===== config.mk =====
export PLATFORM = asap7
export DESIGN_NAME = dma_transfer_sequencer_flat
export DESIGN_NICKNAME = d
export VERILOG_FILES = /design/src/rtl/dma_transfer_sequencer_if.sv /design/src/rtl/dma_transfer_sequencer.sv /design/src/flat_wrapper.sv
export SDC_FILE = /design/constraint.sdc
export NUM_CORES = 1
export LEC_CHECK = 0
export BUFFER_PORTS_ARGS = -buffer_cell BUFx2_ASAP7_75t_R
export CORE_ASPECT_RATIO = 0.9
export CORE_MARGIN = 3
export CORE_UTILIZATION = 45
export CORNER = TC
export CTS_BUF_LIST = BUFx4_ASAP7_75t_R BUFx8_ASAP7_75t_R BUFx16f_ASAP7_75t_R
export DETAILED_ROUTE_END_ITERATION = 12
export GPL_TIMING_DRIVEN = 0
export HOLD_SLACK_MARGIN = 6.0
export PLACE_DENSITY = 0.65
export SLEW_MARGIN = 15
export SYNTH_ARGS = -nofsm -noshare
export SYNTH_HDL_FRONTEND = slang
export SYNTH_SLANG_ARGS = --single-unit

===== constraint.sdc =====
# times in ps, capacitances in fF
create_clock -name clock -period 1079 [get_ports clock]
set_input_delay 323.7 -clock clock [delete_from_list [all_inputs] [get_ports clock]]
set_output_delay 323.7 -clock clock [all_outputs]
set_load 5 [all_outputs]

===== src/rtl/dma_transfer_sequencer_if.sv =====
// Bus-side signals of the DMA sequencer: DREQ/DACK, HRQ/HLDA, READY,
// address strobe and the four active-low command strobes.
interface dma_transfer_sequencer_if;
  logic [3:0] dma_request;
  logic [3:0] dma_acknowledge_n;
  logic       hold_request;
  logic       hold_acknowledge;
  logic       ready;
  logic       address_strobe;
  logic [1:0] active_channel;
  logic       io_read_n;
  logic       io_write_n;
  logic       memory_read_n;
  logic       memory_write_n;
  logic       terminal_count;

  modport master (
    input  dma_request, hold_acknowledge, ready,
    output dma_acknowledge_n, hold_request, address_strobe, active_channel,
           io_read_n, io_write_n, memory_read_n, memory_write_n, terminal_count
  );

  modport slave (
    output dma_request, hold_acknowledge, ready,
    input  dma_acknowledge_n, hold_request, address_strobe, active_channel,
           io_read_n, io_write_n, memory_read_n, memory_write_n, terminal_count
  );
endinterface


===== src/rtl/dma_transfer_sequencer.sv =====
// Single-transfer DMA sequencer for four XT-style channels: priority resolve,
// HRQ/HLDA handshake, one S0..S4 bus cycle per grant, per-channel counters with TC.
module dma_transfer_sequencer #(
  parameter int COUNT_WIDTH = 16
) (
  input  logic                      clock,
  input  logic                      reset,
  dma_transfer_sequencer_if.master  bus,
  input  logic [3:0]                external_mask,
  input  logic                      rotating_priority,
  input  logic [3:0]                channel_to_memory,
  input  logic                      count_load,
  input  logic [1:0]                count_channel,
  input  logic [COUNT_WIDTH-1:0]    count_value,
  output logic [3:0]                tc_status,
  output logic [3:0]                auto_mask
);

  typedef enum logic [2:0] {
    ST_IDLE = 3'd0,
    ST_S0   = 3'd1,
    ST_S1   = 3'd2,
    ST_S2   = 3'd3,
    ST_S3   = 3'd4,
    ST_S4   = 3'd5
  } state_t;

  state_t                 state_r;
  state_t                 state_next_s;
  logic [1:0]             channel_r;
  logic [1:0]             priority_r;
  logic                   to_memory_r;
  logic [1:0]             base_s;
  logic [1:0]             winner_s;
  logic [3:0]             eligible_s;
  logic                   any_eligible_s;
  logic [3:0]             tc_status_r;
  logic [3:0]             auto_mask_r;
  logic [COUNT_WIDTH-1:0] count_r [4];

  logic       hold_request_s;
  logic [3:0] dack_n_s;
  logic       address_strobe_s;
  logic       io_read_n_s;
  logic       io_write_n_s;
  logic       memory_read_n_s;
  logic       memory_write_n_s;
  logic       terminal_count_s;

  // Eligible requests and the winner; the downward scan leaves the lowest offset from base
  always_comb begin
    eligible_s     = bus.dma_request & ~external_mask & ~auto_mask_r;
    any_eligible_s = |eligible_s;
    base_s         = rotating_priority ? priority_r : 2'd0;
    winner_s       = base_s;
    for (int k = 3; k >= 0; k--) begin
      if (eligible_s[base_s + 2'(k)]) begin
        winner_s = base_s + 2'(k);
      end else begin
        winner_s = winner_s;
      end
    end
  end

  // State register, granted channel, latched direction and rotation pointer
  always_ff @(posedge clock) begin
    if (reset) begin
      state_r     <= ST_IDLE;
      channel_r   <= 2'd0;
      to_memory_r <= 1'b0;
      priority_r  <= 2'd0;
    end else begin
      state_r <= state_next_s;
      if ((state_r == ST_IDLE) && (state_next_s == ST_S0)) begin
        channel_r   <= winner_s;
        to_memory_r <= channel_to_memory[winner_s];
      end
      if (state_r == ST_S4) begin
        priority_r <= channel_r + 2'd1;
      end
    end
  end

  // Next-state logic; once past S0 the cycle runs to completion
  always_comb begin
    state_next_s = state_r;
    case (state_r)
      ST_IDLE: begin
        if (any_eligible_s) begin
          state_next_s = ST_S0;
        end else begin
          state_next_s = ST_IDLE;
        end
      end
      ST_S0: begin
        if (!eligible_s[channel_r]) begin
          state_next_s = ST_IDLE;
        end else if (bus.hold_acknowledge) begin
          state_next_s = ST_S1;
        end else begin
          state_next_s = ST_S0;
        end
      end
      ST_S1:   state_next_s = ST_S2;
      ST_S2:   state_next_s = ST_S3;
      ST_S3: begin
        if (bus.ready) begin
          state_next_s = ST_S4;
        end else begin
          state_next_s = ST_S3;
        end
      end
      ST_S4:   state_next_s = ST_IDLE;
      default: state_next_s = ST_IDLE;
    endcase
  end

  // Moore output decode from registered state, channel and direction
  always_comb begin
    hold_request_s   = (state_r != ST_IDLE);
    dack_n_s         = 4'hF;
    address_strobe_s = (state_r == ST_S1);
    io_read_n_s      = 1'b1;
    io_write_n_s     = 1'b1;
    memory_read_n_s  = 1'b1;
    memory_write_n_s = 1'b1;
    terminal_count_s = 1'b0;
    case (state_r)
      ST_S1: dack_n_s[channel_r] = 1'b0;
      ST_S2: begin
        dack_n_s[channel_r] = 1'b0;
        io_read_n_s         = ~to_memory_r;
        memory_read_n_s     = to_memory_r;
      end
      ST_S3: begin
        dack_n_s[channel_r] = 1'b0;
        io_read_n_s         = ~to_memory_r;
        memory_read_n_s     = to_memory_r;
        memory_write_n_s    = ~to_memory_r;
        io_write_n_s        = to_memory_r;
      end
      ST_S4: begin
        dack_n_s[channel_r] = 1'b0;
        terminal_count_s    = (count_r[channel_r] == {COUNT_WIDTH{1'b0}});
      end
      default: dack_n_s = 4'hF;
    endcase
  end

  // Transfer counters, sticky TC flags and auto-mask; a load beats the S4 decrement
  always_ff @(posedge clock) begin
    if (reset) begin
      for (int i = 0; i < 4; i++) begin
        count_r[i] <= {COUNT_WIDTH{1'b0}};
      end
      tc_status_r <= 4'h0;
      auto_mask_r <= 4'h0;
    end else begin
      for (int i = 0; i < 4; i++) begin
        if (count_load && (count_channel == 2'(i))) begin
          count_r[i]     <= count_value;
          tc_status_r[i] <= 1'b0;
          auto_mask_r[i] <= 1'b0;
        end else if ((state_r == ST_S4) && (channel_r == 2'(i))) begin
          count_r[i] <= count_r[i] - {{(COUNT_WIDTH-1){1'b0}}, 1'b1};
          if (count_r[i] == {COUNT_WIDTH{1'b0}}) begin
            tc_status_r[i] <= 1'b1;
            auto_mask_r[i] <= 1'b1;
          end else begin
            tc_status_r[i] <= tc_status_r[i];
            auto_mask_r[i] <= auto_mask_r[i];
          end
        end else begin
          count_r[i] <= count_r[i];
        end
      end
    end
  end

  assign bus.hold_request      = hold_request_s;
  assign bus.dma_acknowledge_n = dack_n_s;
  assign bus.address_strobe    = address_strobe_s;
  assign bus.active_channel    = channel_r;
  assign bus.io_read_n         = io_read_n_s;
  assign bus.io_write_n        = io_write_n_s;
  assign bus.memory_read_n     = memory_read_n_s;
  assign bus.memory_write_n    = memory_write_n_s;
  assign bus.terminal_count    = terminal_count_s;
  assign tc_status             = tc_status_r;
  assign auto_mask             = auto_mask_r;

endmodule


===== src/flat_wrapper.sv =====
// flat-port wrapper written by rule: the top's interface ports become plain ports
module dma_transfer_sequencer_flat 
#(
  parameter int COUNT_WIDTH = 16
)
  (clock, reset, external_mask, rotating_priority, channel_to_memory, count_load, count_channel, count_value, tc_status, auto_mask, bus_dma_request, bus_hold_acknowledge, bus_ready, bus_dma_acknowledge_n, bus_hold_request, bus_address_strobe, bus_active_channel, bus_io_read_n, bus_io_write_n, bus_memory_read_n, bus_memory_write_n, bus_terminal_count);
  dma_transfer_sequencer_if bus_i ();
  input  logic clock;
  input  logic reset;
  input  logic [3:0] external_mask;
  input  logic rotating_priority;
  input  logic [3:0] channel_to_memory;
  input  logic count_load;
  input  logic [1:0] count_channel;
  input  logic [COUNT_WIDTH-1:0] count_value;
  output logic [3:0] tc_status;
  output logic [3:0] auto_mask;
  input wire logic [$bits(bus_i.dma_request)-1:0] bus_dma_request;
  input wire logic [$bits(bus_i.hold_acknowledge)-1:0] bus_hold_acknowledge;
  input wire logic [$bits(bus_i.ready)-1:0] bus_ready;
  output wire logic [$bits(bus_i.dma_acknowledge_n)-1:0] bus_dma_acknowledge_n;
  output wire logic [$bits(bus_i.hold_request)-1:0] bus_hold_request;
  output wire logic [$bits(bus_i.address_strobe)-1:0] bus_address_strobe;
  output wire logic [$bits(bus_i.active_channel)-1:0] bus_active_channel;
  output wire logic [$bits(bus_i.io_read_n)-1:0] bus_io_read_n;
  output wire logic [$bits(bus_i.io_write_n)-1:0] bus_io_write_n;
  output wire logic [$bits(bus_i.memory_read_n)-1:0] bus_memory_read_n;
  output wire logic [$bits(bus_i.memory_write_n)-1:0] bus_memory_write_n;
  output wire logic [$bits(bus_i.terminal_count)-1:0] bus_terminal_count;
  assign bus_i.dma_request = bus_dma_request;
  assign bus_i.hold_acknowledge = bus_hold_acknowledge;
  assign bus_i.ready = bus_ready;
  assign bus_dma_acknowledge_n = bus_i.dma_acknowledge_n;
  assign bus_hold_request = bus_i.hold_request;
  assign bus_address_strobe = bus_i.address_strobe;
  assign bus_active_channel = bus_i.active_channel;
  assign bus_io_read_n = bus_i.io_read_n;
  assign bus_io_write_n = bus_i.io_write_n;
  assign bus_memory_read_n = bus_i.memory_read_n;
  assign bus_memory_write_n = bus_i.memory_write_n;
  assign bus_terminal_count = bus_i.terminal_count;
  dma_transfer_sequencer #(.COUNT_WIDTH(COUNT_WIDTH)) u_core (.clock(clock), .reset(reset), .bus(bus_i), .external_mask(external_mask), .rotating_priority(rotating_priority), .channel_to_memory(channel_to_memory), .count_load(count_load), .count_channel(count_channel), .count_value(count_value), .tc_status(tc_status), .auto_mask(auto_mask));
endmodule

==> Yosys cells after proc, flatten, opt, wreduce, memory -nomap -nowiden <==
Memories as Yosys holds them, arrays and structs flattened. A register that Yosys moved wholly into a read port is not among the register bits.
Index checks and enable logic that the tools add are counted.
{ "word_totals": {"ff_bits": 12, "mem_bits_rw": 64, "input_bits": 36, "output_inout_bits": 21, "wordCells": 174, "memories": 1} }
{ "memory_table": {"columns": ["name", "depth", "width", "read_ports", "rd_clocked_by_memory_dff", "write_ports", "line", "source"], "rows": [
  ["u_core.count_r", 4, 16, 5, 1, 4, "dma_transfer_sequencer.sv:39", "logic [COUNT_WIDTH-1:0] count_r [4];"]
]} }
{ "classes": {"add_sub_neg": 8, "n_lt_le_gt_ge": 7, "eq_ne": 12, "n_mux": 90, "bitwise": 18, "reduce_logical": 30} }
{ "op_table": {"columns": ["operator", "count"], "rows": [
  ["2-to-1 mux 16 bit", 12],
  ["logical NOT 16 bit", 5],
  ["subtractor 16 x 1 -> 16 bit (second input constant)", 4],
  ["2-to-1 mux 1 bit", 60],
  ["less-than comparator 2 x 3 -> 1 bit (second input constant)", 6],
  ["2-to-1 mux 2 bit", 8],
  ["one-hot mux 3 bit (5 select lines)", 1],
  ["binary-select mux 1 bit (select 2 bit)", 6],
  ["inverter 4 bit", 3],
  ["OR 1 bit", 12],
  ["logical AND 1 bit", 10],
  ["OR reduction 2 bit", 5],
  ["AND 4 bit", 2],
  ["== test 2 bit (second input constant)", 4],
  ["AND reduction 2 bit", 4],
  ["OR reduction 4 bit", 2],
  ["== test 3 x 1 -> 1 bit (second input constant)", 2],
  ["== test 3 x 2 -> 1 bit (second input constant)", 2],
  ["== test 3 bit (second input constant)", 2],
  ["adder 2 x 1 -> 2 bit (second input constant)", 2],
  ["adder 2 bit (second input constant)", 2],
  ["== test 2 x 1 -> 1 bit (second input constant)", 2],
  ["logical NOT 2 bit", 2],
  ["2-to-1 mux 4 bit", 1],
  ["other kinds (6)", 6]
]} }

==> Longest topological paths before layout <==
Gate-level depths: netlist of the first run.
{ "logic_depth": {"word_depth": 11, "ltp_mapped": 10, "ltp_nobuf": 8} }

==> Least setup slack after synthesis of the first run <==
Ideal clock, no wire load.
{ "synth_path": {"path_kind": "flip-flop to output port", "start": "mem u_core.count_r[0][0]", "end": "out bus_terminal_count", "t_arrival_ps": 330.4, "t_required_ps": 755.3, "path_slack_ps": 424.9, "path_stages_with_launch": 9, "n_path_buf": 0, "path_cell_list": "DFFHQNx1 > AND4x2 > AND4x2 > AND2x4 > AND5x2 > AND4x2 > AND2x4 > AO21x1 > OA211x2"} }
{ "synth_lines": {"columns": ["element", "line", "source"], "rows": [
  ["from (decl)", "dma_transfer_sequencer.sv:39", null],
  ["to (decl)", "flat_wrapper.sv:29", "output wire logic [$bits(bus_i.terminal_count)-1:0] bus_terminal_count;"]
]} }

==> flow_summary_export.csv, run 1 <==
group,metric,value,unit
placed_design,placed_area,82.4,µm²
logic_synthesis,synth_cell_type_count,43,
sta,max_clock_freq,1.31,GHz
global_route,m2_usage,14.7,%
clock_tree,clock_latency,65,ps
clock_tree,post-cts-setup-buffers,0,
routing,vias_per_cell,7.44,
floorplan,die-width,19.7,µm
setup_path,cp.arrival,439,ps
logic_synthesis,yosys_warnings,1,
floorplan,die_h,18.3,µm
logic_synthesis,netlist_area,75.8,µm²
clock_tree,tritoncts,"built",
clock_tree,htreeDepth,3,
global_route,grt_max_degree,12,
setup_path,critPathMaxFanout,6,
logic_synthesis,ys_seq_elements,78,
setup_path,crit_path_start_kind,"register",
cells_and_area,nNetsFinal,727,
global_route,grt_util_all_layers,5.99,%
routing,postRouteAntennaNets,0,
setup_path,crit_type,"register to output pin",
sta,worst_slew_pin_slew,73.0,ps
routing,drt_iter0_markers,76,
sta,setup_violations,0,
clock_tree,cts_root_buf,"BUFx4",
cells_and_area,drive_gt1_share,41.2,%
power,peakVddDrop,0.703,mV
logic_synthesis,ys_seq_area_share,30.0,%
global_route,grt.busiest_layer,"M2",
routing,wire_per_inst,2.36,µm
job,maxCapViolCount,0,
power,p_leak,80.1,nW
logic_synthesis,syn_avg_cell_area,0.121,µm²
floorplan,rows,44,
clock_tree,clk_pin_slew,23,ps
sta,period_needed,763,ps
logic_synthesis,syn_nets,660,
sta,fin_worst_skew,3.98,ps
floorplan,io_pins,57,
setup_path,cp.required,755,ps
cells_and_area,synthToLayoutAreaGrowth,10.6,%
global_route,use_m3,10.6,%
cells_and_area,final_cell_area,83.8,µm²
global_route,grt_overflow,0,
outcome,outcome,"completed",
clock_tree,cts_hold_buf,0,
routing,dr.pass1.iters,4,
placed_design,dpl.hpwl,1.41,mm
sta,finalCritPeriodShare,70.7,%
min_path,hold_class,"register to register",
routing,vias,5817,
global_route,use_m4,2.25,%
clock_tree,cts_buffer_depth,2,
routing,wl,1.84,mm
placed_design,place_congestion,0.557,
cells_and_area,n_fill_cell,874,
floorplan,start_util,46.9,%
logic_synthesis,synth_top_flop_cell,"DFFHQNx1",
clock_tree,cts_buffers,9,
clock_tree,clock-sinks,78,
cells_and_area,diodes,0,
global_route,grt_pass1_wl,2.77,mm
logic_synthesis,postSynthCellCount,624,
sta,finalMaxSlewViolations,0,
routing,drc,0,
floorplan,core_area,162,µm²
global_route,grt_pass1_vias,5224,
placed_design,portBuffers,56,
sta,max_slew_margin,77.2,%
logic_synthesis,async_flop_share,0,%
sta,setup_tns,0,ps
sta,hold_viol,0,
setup_path,cp-end-kind,"output pin",
power,power_density,2390,nW/µm²
clock_tree,cts_resized,0,
sta,rsz0062_at_grt,"no",
floorplan,die_area,360,µm²
## routing by layer
layer | part of all wire, % | wire, µm | up-vias
M1 | - | - | 2290
M2 | 42 | 779 | 3185
M3 | 44 | 808 | 307
M4 | 11 | 199 | 35
M5 | 3.0 | 56 | 0
M6 | 0 | 0 | 0
M7 | 0 | 0 | -
## report_power, final
group	total (mW)	switching, mW	internal [mW]
Combinational	0.0513	0.0256	0.0256
Clock	0.0508	0.0289	0.0218
Sequential	0.0982	0.00549	0.0927
## layout make-up
type                    count  area (µm²)  area share [%]
clock buffers              12        1.30            1.55
clock inverters             2       0.117           0.139
well taps                  88        2.57            3.06
flip-flops and latches     78        22.7            27.1
multi-input cells         459        48.3            57.6
repair buffers             56        4.08            4.87
inverters                  58        2.55            3.04
plain buffers              29        2.16            2.57
## registers in the layout, indices dropped and copies added (netlist names), named ones only
signal                     count
u_core.state_r                 3
u_core.auto_mask               3
u_core.tc_status               1
u_core.count_r                64
u_core.to_memory_r             1
u_core.bus.active_channel      2
u_core.priority_r              2
## cell usage in the layout, fill, tap and decap left out, types with 4 or more instances in the layout
| master | synthesis | routed |
|---|---|---|
| AND4x1 | 16 | 16 |
| XOR2x2 | 12 | 12 |
| AND2x2 | 73 | 73 |
| DFFHQNx1 | 78 | 78 |
| OR2x2 | 9 | 9 |
| AND3x1 | 43 | 43 |
| AOI22x1 | 5 | 5 |
| AO21x1 | 72 | 72 |
| OR4x1 | 4 | 4 |
| INVx1 | 57 | 57 |
| AOI21x1 | 12 | 12 |
| NAND2x1 | 38 | 38 |
| BUFx4 | 0 | 11 |
| XNOR2x2 | 25 | 25 |
| OAI21x1 | 4 | 4 |
| AND5x1 | 5 | 5 |
| AND4x2 | 9 | 9 |
| BUFx2 | 26 | 82 |
| NOR2x1 | 29 | 29 |
| AOI211x1 | 5 | 5 |
| AO22x1 | 16 | 16 |
| OA211x2 | 15 | 15 |
| OR3x1 | 11 | 11 |
| OA21x2 | 30 | 30 |
## kinds of logic (layout without fill, tap and decap cells)
kind of cell	count (synthesis)	count (layout)	share of synthesized area (%)
buf+inv	87	157	6.21
compound gates	172	172	24.7
xor+xnor	39	39	8.29
simple gates	248	248	30.8
flops	78	78	30.0
## worst paths after layout
path | cells after the start | start | slack (ps) | endpoint
hold / removal | 1 | u_core.count_r[1][11]$_SDFFCE_PN0P_ | 52 | u_core.count_r[1][11]$_SDFFCE_PN0P_
hold reg to reg | 1 | u_core.count_r[1][11]$_SDFFCE_PN0P_ | 52 | u_core.count_r[1][11]$_SDFFCE_PN0P_
setup / recovery | 9 | u_core.count_r[0][0]$_SDFFCE_PN0P_ | 316 | bus_terminal_count
setup reg to reg | 9 | u_core.state_r[2]$_SDFF_PP0_ | 712 | u_core.count_r[0][2]$_SDFFCE_PN0P_
## synth_stat cells, types with 2 or more instances
library cell	instances	share of area (%)
DFFHQNx1	78	30
AND2x2	73	8.4
AO21x1	72	8.3
INVx1	57	3.3
AND3x1	43	5.0
NAND2x1	38	4.4
OA21x2	30	4.0
NOR2x1	29	3.3
BUFx2	26	2.5
XNOR2x2	25	5.3
AND4x1	16	2.2
AO22x1	16	2.8
OA211x2	15	2.3
AOI21x1	12	1.8
XOR2x2	12	2.5
OR3x1	11	1.3
AND4x2	9	1.4
OR2x2	9	1.0
AND5x1	5	0.77
AOI211x1	5	1.2
AOI22x1	5	0.96
OAI21x1	4	0.62
OR4x1	4	0.54
AND2x4	3	0.58
AO221x1	3	0.58
AO32x1	3	0.46
BUFx3	3	0.35
AND5x2	2	0.77
NOR3x1	2	0.42
## worst max-delay path: stages, from the launching register on
cell and delay, ps:
DFFHQNx1 72, AND4x2 50, AND4x2 42, AND2x4 23
AND5x2 48, AND4x2 41, AND2x4 23, AO21x1 19
OA211x2 26, BUFx2 28
## stage by stage
| stage | cells | hold WS (ps) | worst slack, ps | util, % | power [mW] |
|---|---|---|---|---|---|
| final | 782 | 52.4 | 316 | 51.9 | 0.200 |
| after global routing | 782 | 54.7 | 302 | 51.9 | 0.206 |
| after CTS | 782 | 51.7 | 315 | 51.9 | 0.200 |
| after detailed placement | 768 | 51.3 | 389 | 51.0 | 0.153 |
| after global placement | 768 | 51.3 | 389 | 51.0 | 0.152 |
| after floorplan | 624 | 49.1 | 425 | - | 0.143 |
No activity file was read; power rests on OpenSTA's default activity.
==> run 2: changes to the inputs <==
- ABC_AREA: unset -> 1
- PLACE_DENSITY: 0.65 -> 0.67
- clock period: 1079 -> 695 ps (I/O delays scaled with it)
==> run 2 against run 1 <==
Against the previous run:
- clock power increased by 54%
- total power grew 66%
- sequential power up 61%
- global-route usage barely moved
- combinational power up 88%
- final area up 5.4%
- critical path depth increased by 3
- highest routed layer unchanged
==> flow_summary_export.csv, run 2 <==
group,metric,value,unit
routing,vias,6162,
logic_synthesis,async_flop_share,0,%
clock_tree,cts_root_buf,"BUFx4",
power,peakVddDrop,0.958,mV
routing,wl,1.86,mm
clock_tree,cts_resized,0,
global_route,grt_max_degree,14,
floorplan,start_util,46.0,%
logic_synthesis,syn_nets,713,
routing,drc,0,
setup_path,cp_slowest_cell,"DFFHQNx1",
floorplan,die_area,375,µm²
clock_tree,clk_pin_slew,26,ps
clock_tree,cts_buffers,9,
power,p_leak,76.5,nW
setup_path,critPathMaxFanout,5,
setup_path,cp-end-kind,"output pin",
cells_and_area,diodes,0,
logic_synthesis,yosysTopAreaCellShare,28.4,%
sta,worst_slew_pin_slew,109,ps
job,maxCapViolCount,0,
logic_synthesis,synth_cell_type_count,42,
clock_tree,htreeDepth,3,
floorplan,die_h,18.7,µm
setup_path,max_stage_delay,66,ps
setup_path,cp.required,487,ps
global_route,grt_overflow,0,
setup_path,crit_type,"register to output pin",
placed_design,dpl.hpwl,1.47,mm
logic_synthesis,postSynthCellCount,677,
placed_design,place_congestion,0.565,
sta,hold_viol,0,
cells_and_area,synthToLayoutAreaGrowth,10.2,%
routing,dr.pass1.iters,4,
routing,wire_per_inst,2.22,µm
sta,fin_worst_skew,4.74,ps
clock_tree,tritoncts,"built",
routing,wl_m4,229,µm
cells_and_area,final_cell_mix,"91 x INVx1, 78 x DFFHQNx1, 73 x NAND2x1",
clock_tree,clock_latency,66,ps
cells_and_area,stdcell_count,840,
logic_synthesis,netlist_area,80.2,µm²
setup_path,path_buf_inv,2,
sta,setup_violations,0,
cells_and_area,top_register,"u_core.count_r",
logic_synthesis,yosys-top-cells-count,"91 x INVx1, 78 x DFFHQNx1, 73 x NAND2x1",
logic_synthesis,synth.most_common_cell,"INVx1",
routing,vias_per_cell,7.34,
logic_synthesis,syn_avg_cell_area,0.118,µm²
sta,finalCritPeriodShare,87.8,%
floorplan,core_area,174,µm²
clock_tree,cts_buffer_depth,2,
sta,period_needed,610,ps
routing,drt_iter0_markers,111,
placed_design,dp.cells,824,
outcome,outcome,"completed",
clock_tree,cts_hold_buf,0,
sta,max_slew_margin,66.1,%
cells_and_area,n_fill_cell,931,
clock_tree,clock-sinks,78,
setup_path,crit_path_start_kind,"register",
logic_synthesis,synth_top_cell_by_area,"DFFHQNx1",
cells_and_area,final_common_cell,"INVx1",
floorplan,die-width,20.1,µm
logic_synthesis,synth.area.top_cells,"DFFHQNx1 28%, NAND2x1 8.0%, AO21x1 7.0%",
global_route,grt_util_all_layers,5.96,%
logic_synthesis,yosys_warnings,1,
clock_tree,post-cts-setup-buffers,0,
routing,drt-m2-wl,790,µm
sta,rsz0062_at_grt,"no",
cells_and_area,drive_gt1_share,25.8,%
power,finalPower,0.332,mW
floorplan,io_pins,57,
sta,finalMaxSlewViolations,0,
cells_and_area,largest_reg_flops,64,
min_path,hold_class,"register to register",
logic_synthesis,synth_top_flop_cell,"DFFHQNx1",
sta,setup_tns,0,ps
global_route,grt_pass1_vias,5530,
routing,postRouteAntennaNets,0,
routing,route.m3.wl,815,µm
setup_path,cp_top_family,"simple AND/OR/NAND/NOR gates",
cells_and_area,nNetsFinal,779,
sta,max_clock_freq,1.64,GHz
placed_design,portBuffers,55,
setup_path,cp.arrival,402,ps
logic_synthesis,ys_seq_area_share,28.4,%
logic_synthesis,ys_seq_elements,78,
power,power_density,3760,nW/µm²
setup_path,path_cells,"AND2x4 > NAND2x2 > NOR2x2 > NAND2x2 > NOR2x2 > AND3x2 > NAND2x1 > INVx1 > AND3x1 > OAI21x1 > AOI21x1 > BUFx2",
global_route,grt_pass1_wl,2.90,mm
floorplan,rows,46,
==> run 2: cell count changes in the layout (fill, tap and decap cells not counted), sizes merged, moves of 20 or more <==
cell	before	now
NOR2	29	52
AND4	25	5
AND2	76	31
XNOR2	26	1
OAI21	4	39
INV	60	114
AO32	3	27
NAND2	38	82
==> run 2: cell type report <==
type	instances	area (µm²)	share of cell area (%)
Inverter	108	5.15	5.82
Clock buffer	10	1.02	1.15
Multi-Input combinational cell	474	50.5	57.2
Timing Repair Buffer	55	4.01	4.54
Tap cell	92	2.68	3.04
Sequential cell	78	22.7	25.7
Clock inverter	6	0.452	0.511
Buffer	17	1.79	2.03
==> run 2: worst paths after layout <==
kind	cells after the start	start	slack [ps]	endpoint
max reg2reg	10	u_core.state_r[1]$_SDFF_PP0_	362	u_core.count_r[0][4]$_SDFFCE_PN0P_
min reg2reg	1	u_core.count_r[2][15]$_SDFFCE_PN0P_	54	u_core.count_r[2][15]$_SDFFCE_PN0P_
min	1	u_core.count_r[2][15]$_SDFFCE_PN0P_	54	u_core.count_r[2][15]$_SDFFCE_PN0P_
max	12	u_core.count_r[2][1]$_SDFFCE_PN0P_	85	bus_terminal_count
==> run 2: per-stage QoR <==
step	util, %	area (µm²)	setup slack (ps)	hold slack (ps)
final	50.7	88.4	84.7	53.9
after global routing	50.7	88.4	64.4	56.2
after CTS	50.7	88.4	81.0	54.3
after detailed placement	49.8	86.9	157	54.7
after global placement	49.8	86.9	161	53.6
after floorplan	-	80.2	195	52.5
==> run 2: worst reg2reg max path, stage by stage, from the launching register on <==
cell	delay, ps
DFFHQNx1	74
INVx2	16
OR3x2	47
NOR2x2	25
NAND2x2	19
AND2x4	32
NOR2x2	23
INVx3	23
AO21x1	29
AO21x1	26
OAI21x1	9
==> run 2: where the power goes <==
| part | internal (mW) | total [mW] | switching [mW] |
|---|---|---|---|
| registers | 0.146 | 0.158 | 0.0118 |
| logic | 0.0398 | 0.0963 | 0.0565 |
| clock network | 0.0293 | 0.0783 | 0.0489 |
| total | 0.215 | 0.332 | 0.117 |
==> run 2: layer usage <==
layer | share of wire [%] | global-route usage (%)
M7 | 0 | 0
M6 | 0 | 0
M5 | 1.4 | 1.21
M4 | 12 | 2.81
M3 | 44 | 10.5
M2 | 42 | 14.5
==> run 2: cells by family after synthesis <==
logic type	count (synthesis)	synth area share [%]
simple gates	253	31.5
compound gates	206	28.5
buf+inv	125	8.65
flops	78	28.4
xor+xnor	15	3.04
==> run 3: changes to the inputs <==
- CORE_UTILIZATION: 45 -> 50
- PLACE_DENSITY: 0.67 -> 0.73
==> run 3 against run 2 <==
Against the previous run:
- critical path type unchanged
- first-iteration DRC count grew 22%
- wire length shrank 1.7%
- clock skew shrank 1.2 ps
- count of clock-buffer cells in the layout grew 3
- die area shrank 7.0%
- critical path depth is the same
- largest power group unchanged
- cell count shrank 0.71%
- core utilization grew 6.7 points
- critical endpoint unchanged
- final area grew 0.16%
==> flow_summary_export.csv, run 3 (synthesis results as in run 2) <==
group,metric,value,unit
setup_path,max_stage_delay,66,ps
setup_path,r2r_slack,365,ps
cells_and_area,top_register,"u_core.count_r",
cells_and_area,nNetsFinal,779,
cells_and_area,diodes,0,
sta,rsz0062_at_grt,"no",
floorplan,die_area,349,µm²
global_route,grt_overflow,0,
sta,setup_slack,86.0,ps
setup_path,cp.required,487,ps
setup_path,cp-end-kind,"output pin",
sta,fin_worst_skew,3.57,ps
global_route,grt_pass1_wl,2.85,mm
setup_path,timing.rr.start,"u_core.state_r[1]$_SDFF_PP0_",
setup_path,path_cells,"AND2x4 > NAND2x2 > NOR2x2 > NAND2x2 > NOR2x2 > AND3x2 > NAND2x1 > INVx1 > AND3x1 > OAI21x1 > AOI21x1 > BUFx2",
clock_tree,tritoncts,"built",
routing,postRouteAntennaNets,0,
routing,wire_per_inst,2.19,µm
sta,finalCritPeriodShare,87.6,%
sta,setup_tns,0,ps
cells_and_area,fin_util,57.4,%
cells_and_area,synthToLayoutAreaGrowth,10.4,%
cells_and_area,final_cell_area,88.5,µm²
routing,drc,0,
cells_and_area,final_cell_mix,"91 x INVx1, 78 x DFFHQNx1, 73 x NAND2x1",
sta,max_slew_margin,66.0,%
power,seqPwrFrac,45.9,%
power,p_int,0.230,mW
global_route,grt_util_all_layers,6.33,%
floorplan,core_area,154,µm²
clock_tree,clock_latency,64,ps
clock_tree,cts_root_buf,"BUFx4",
placed_design,dpl.hpwl,1.45,mm
power,switching_share,33.2,%
setup_path,crit_path_start_kind,"register",
setup_path,cp_slowest_cell,"DFFHQNx1",
min_path,min_from,"u_core.count_r[0][12]$_SDFFCE_PN0P_",
min_path,hold_class,"register to register",
floorplan,die_h,18.0,µm
sta,worst_slew_pin_slew,109,ps
power,power_density,3890,nW/µm²
sta,setup_violations,0,
sta,period_needed,609,ps
clock_tree,cts_resized,0,
job,maxCapViolCount,0,
setup_path,crit_type,"register to output pin",
floorplan,rows,43,
placed_design,pre_cts_slack,158,ps
power,pwr-share-clk,26.1,%
routing,wl_m4,230,µm
clock_tree,cts_buffers,9,
clock_tree,clock-sinks,78,
clock_tree,clk_pin_slew,25,ps
power,p_comb_share,28.0,%
routing,vias,6176,
sta,hold_viol,0,
cells_and_area,largest_reg_flops,64,
routing,drt_iter0_markers,135,
routing,dr.pass1.iters,4,
sta,finalMaxSlewViolations,0,
routing,route.m3.wl,832,µm
clock_tree,post-cts-setup-buffers,0,
outcome,outcome,"completed",
setup_path,critPathMaxFanout,5,
placed_design,place_congestion,0.579,
global_route,grt_pass1_vias,5591,
placed_design,placed_area,86.7,µm²
global_route,grt_max_degree,13,
floorplan,start_util,52.0,%
power,p_sw,0.114,mW
cells_and_area,n_fill_cell,809,
clock_tree,cts_buffer_depth,2,
clock_tree,htreeDepth,3,
routing,wl,1.83,mm
cells_and_area,drive_gt1_share,25.8,%
power,finalPower,0.344,mW
setup_path,worstSetupStartpoint,"u_core.count_r[2][1]$_SDFFCE_PN0P_",
routing,vias_per_cell,7.41,
floorplan,io_pins,57,
sta,max_clock_freq,1.64,GHz
cells_and_area,final_common_cell,"INVx1",
clock_tree,cts_hold_buf,0,
routing,drt-m2-wl,737,µm
power,p_leak,77.1,nW
floorplan,die-width,19.4,µm
placed_design,portBuffers,55,
power,peakVddDrop,1.55,mV
setup_path,cp.arrival,400,ps
-- run 3: changes by cell type in the layout (fill, tap and decap cells not counted), sizes merged --
cell,previous run,this run
INV,114,111
BUF,82,85
-- run 3: critical path, delay by kind of cell, from the launching register on --
family	cells	cell delay (ps)
compound gates	2	26
buf+inv	2	56
flops	1	66
simple gates	8	183
-- run 3: final timing paths --
path              cells after the start                             endpoint
hold reg to reg                       1  u_core.count_r[0][12]$_SDFFCE_PN0P_
hold / removal                        1  u_core.count_r[0][12]$_SDFFCE_PN0P_
setup / recovery                     12                   bus_terminal_count
setup reg to reg                     10  u_core.count_r[0][11]$_SDFFCE_PN0P_
-- run 3: cell type report --
class,count,area [µm²],area share (%)
clock inverter,3,0.175,0.198
buffer,17,1.79,2.03
inverter,108,5.15,5.81
clock buffer,13,1.62,1.83
multi-input combinational,474,50.5,57.1
tap,86,2.51,2.83
timing repair buffer,55,4.01,4.53
sequential,78,22.7,25.7
-- run 3: layer usage --
metal  part of all wire (%)  global-route usage (%)  vias up
M2                       40                    15.0     3330
M5                      1.6                    1.22        0
M1                        -                       -     2427
M4                       13                    2.66       30
M3                       45                    11.8      389
M7                        0                       0        -
M6                        0                       0        0
-- run 3: power groups by stage --
stage               clock network (mW)  logic [mW]  registers [mW]
floorplan                            0      0.0814           0.162
global placement                     0      0.0942           0.163
detailed placement                   0      0.0957           0.163
CTS                             0.0908      0.0961           0.158
global route                    0.0950       0.101           0.159
finish                          0.0898      0.0963           0.158
-- run 3: stage by stage --
| step | hold slack, ps | instances |
|---|---|---|
| after floorplan | 52.5 | 677 |
| after global placement | 53.7 | 818 |
| after detailed placement | 54.0 | 818 |
| after CTS | 53.8 | 834 |
| after global routing | 54.6 | 834 |
| final | 53.6 | 834 |
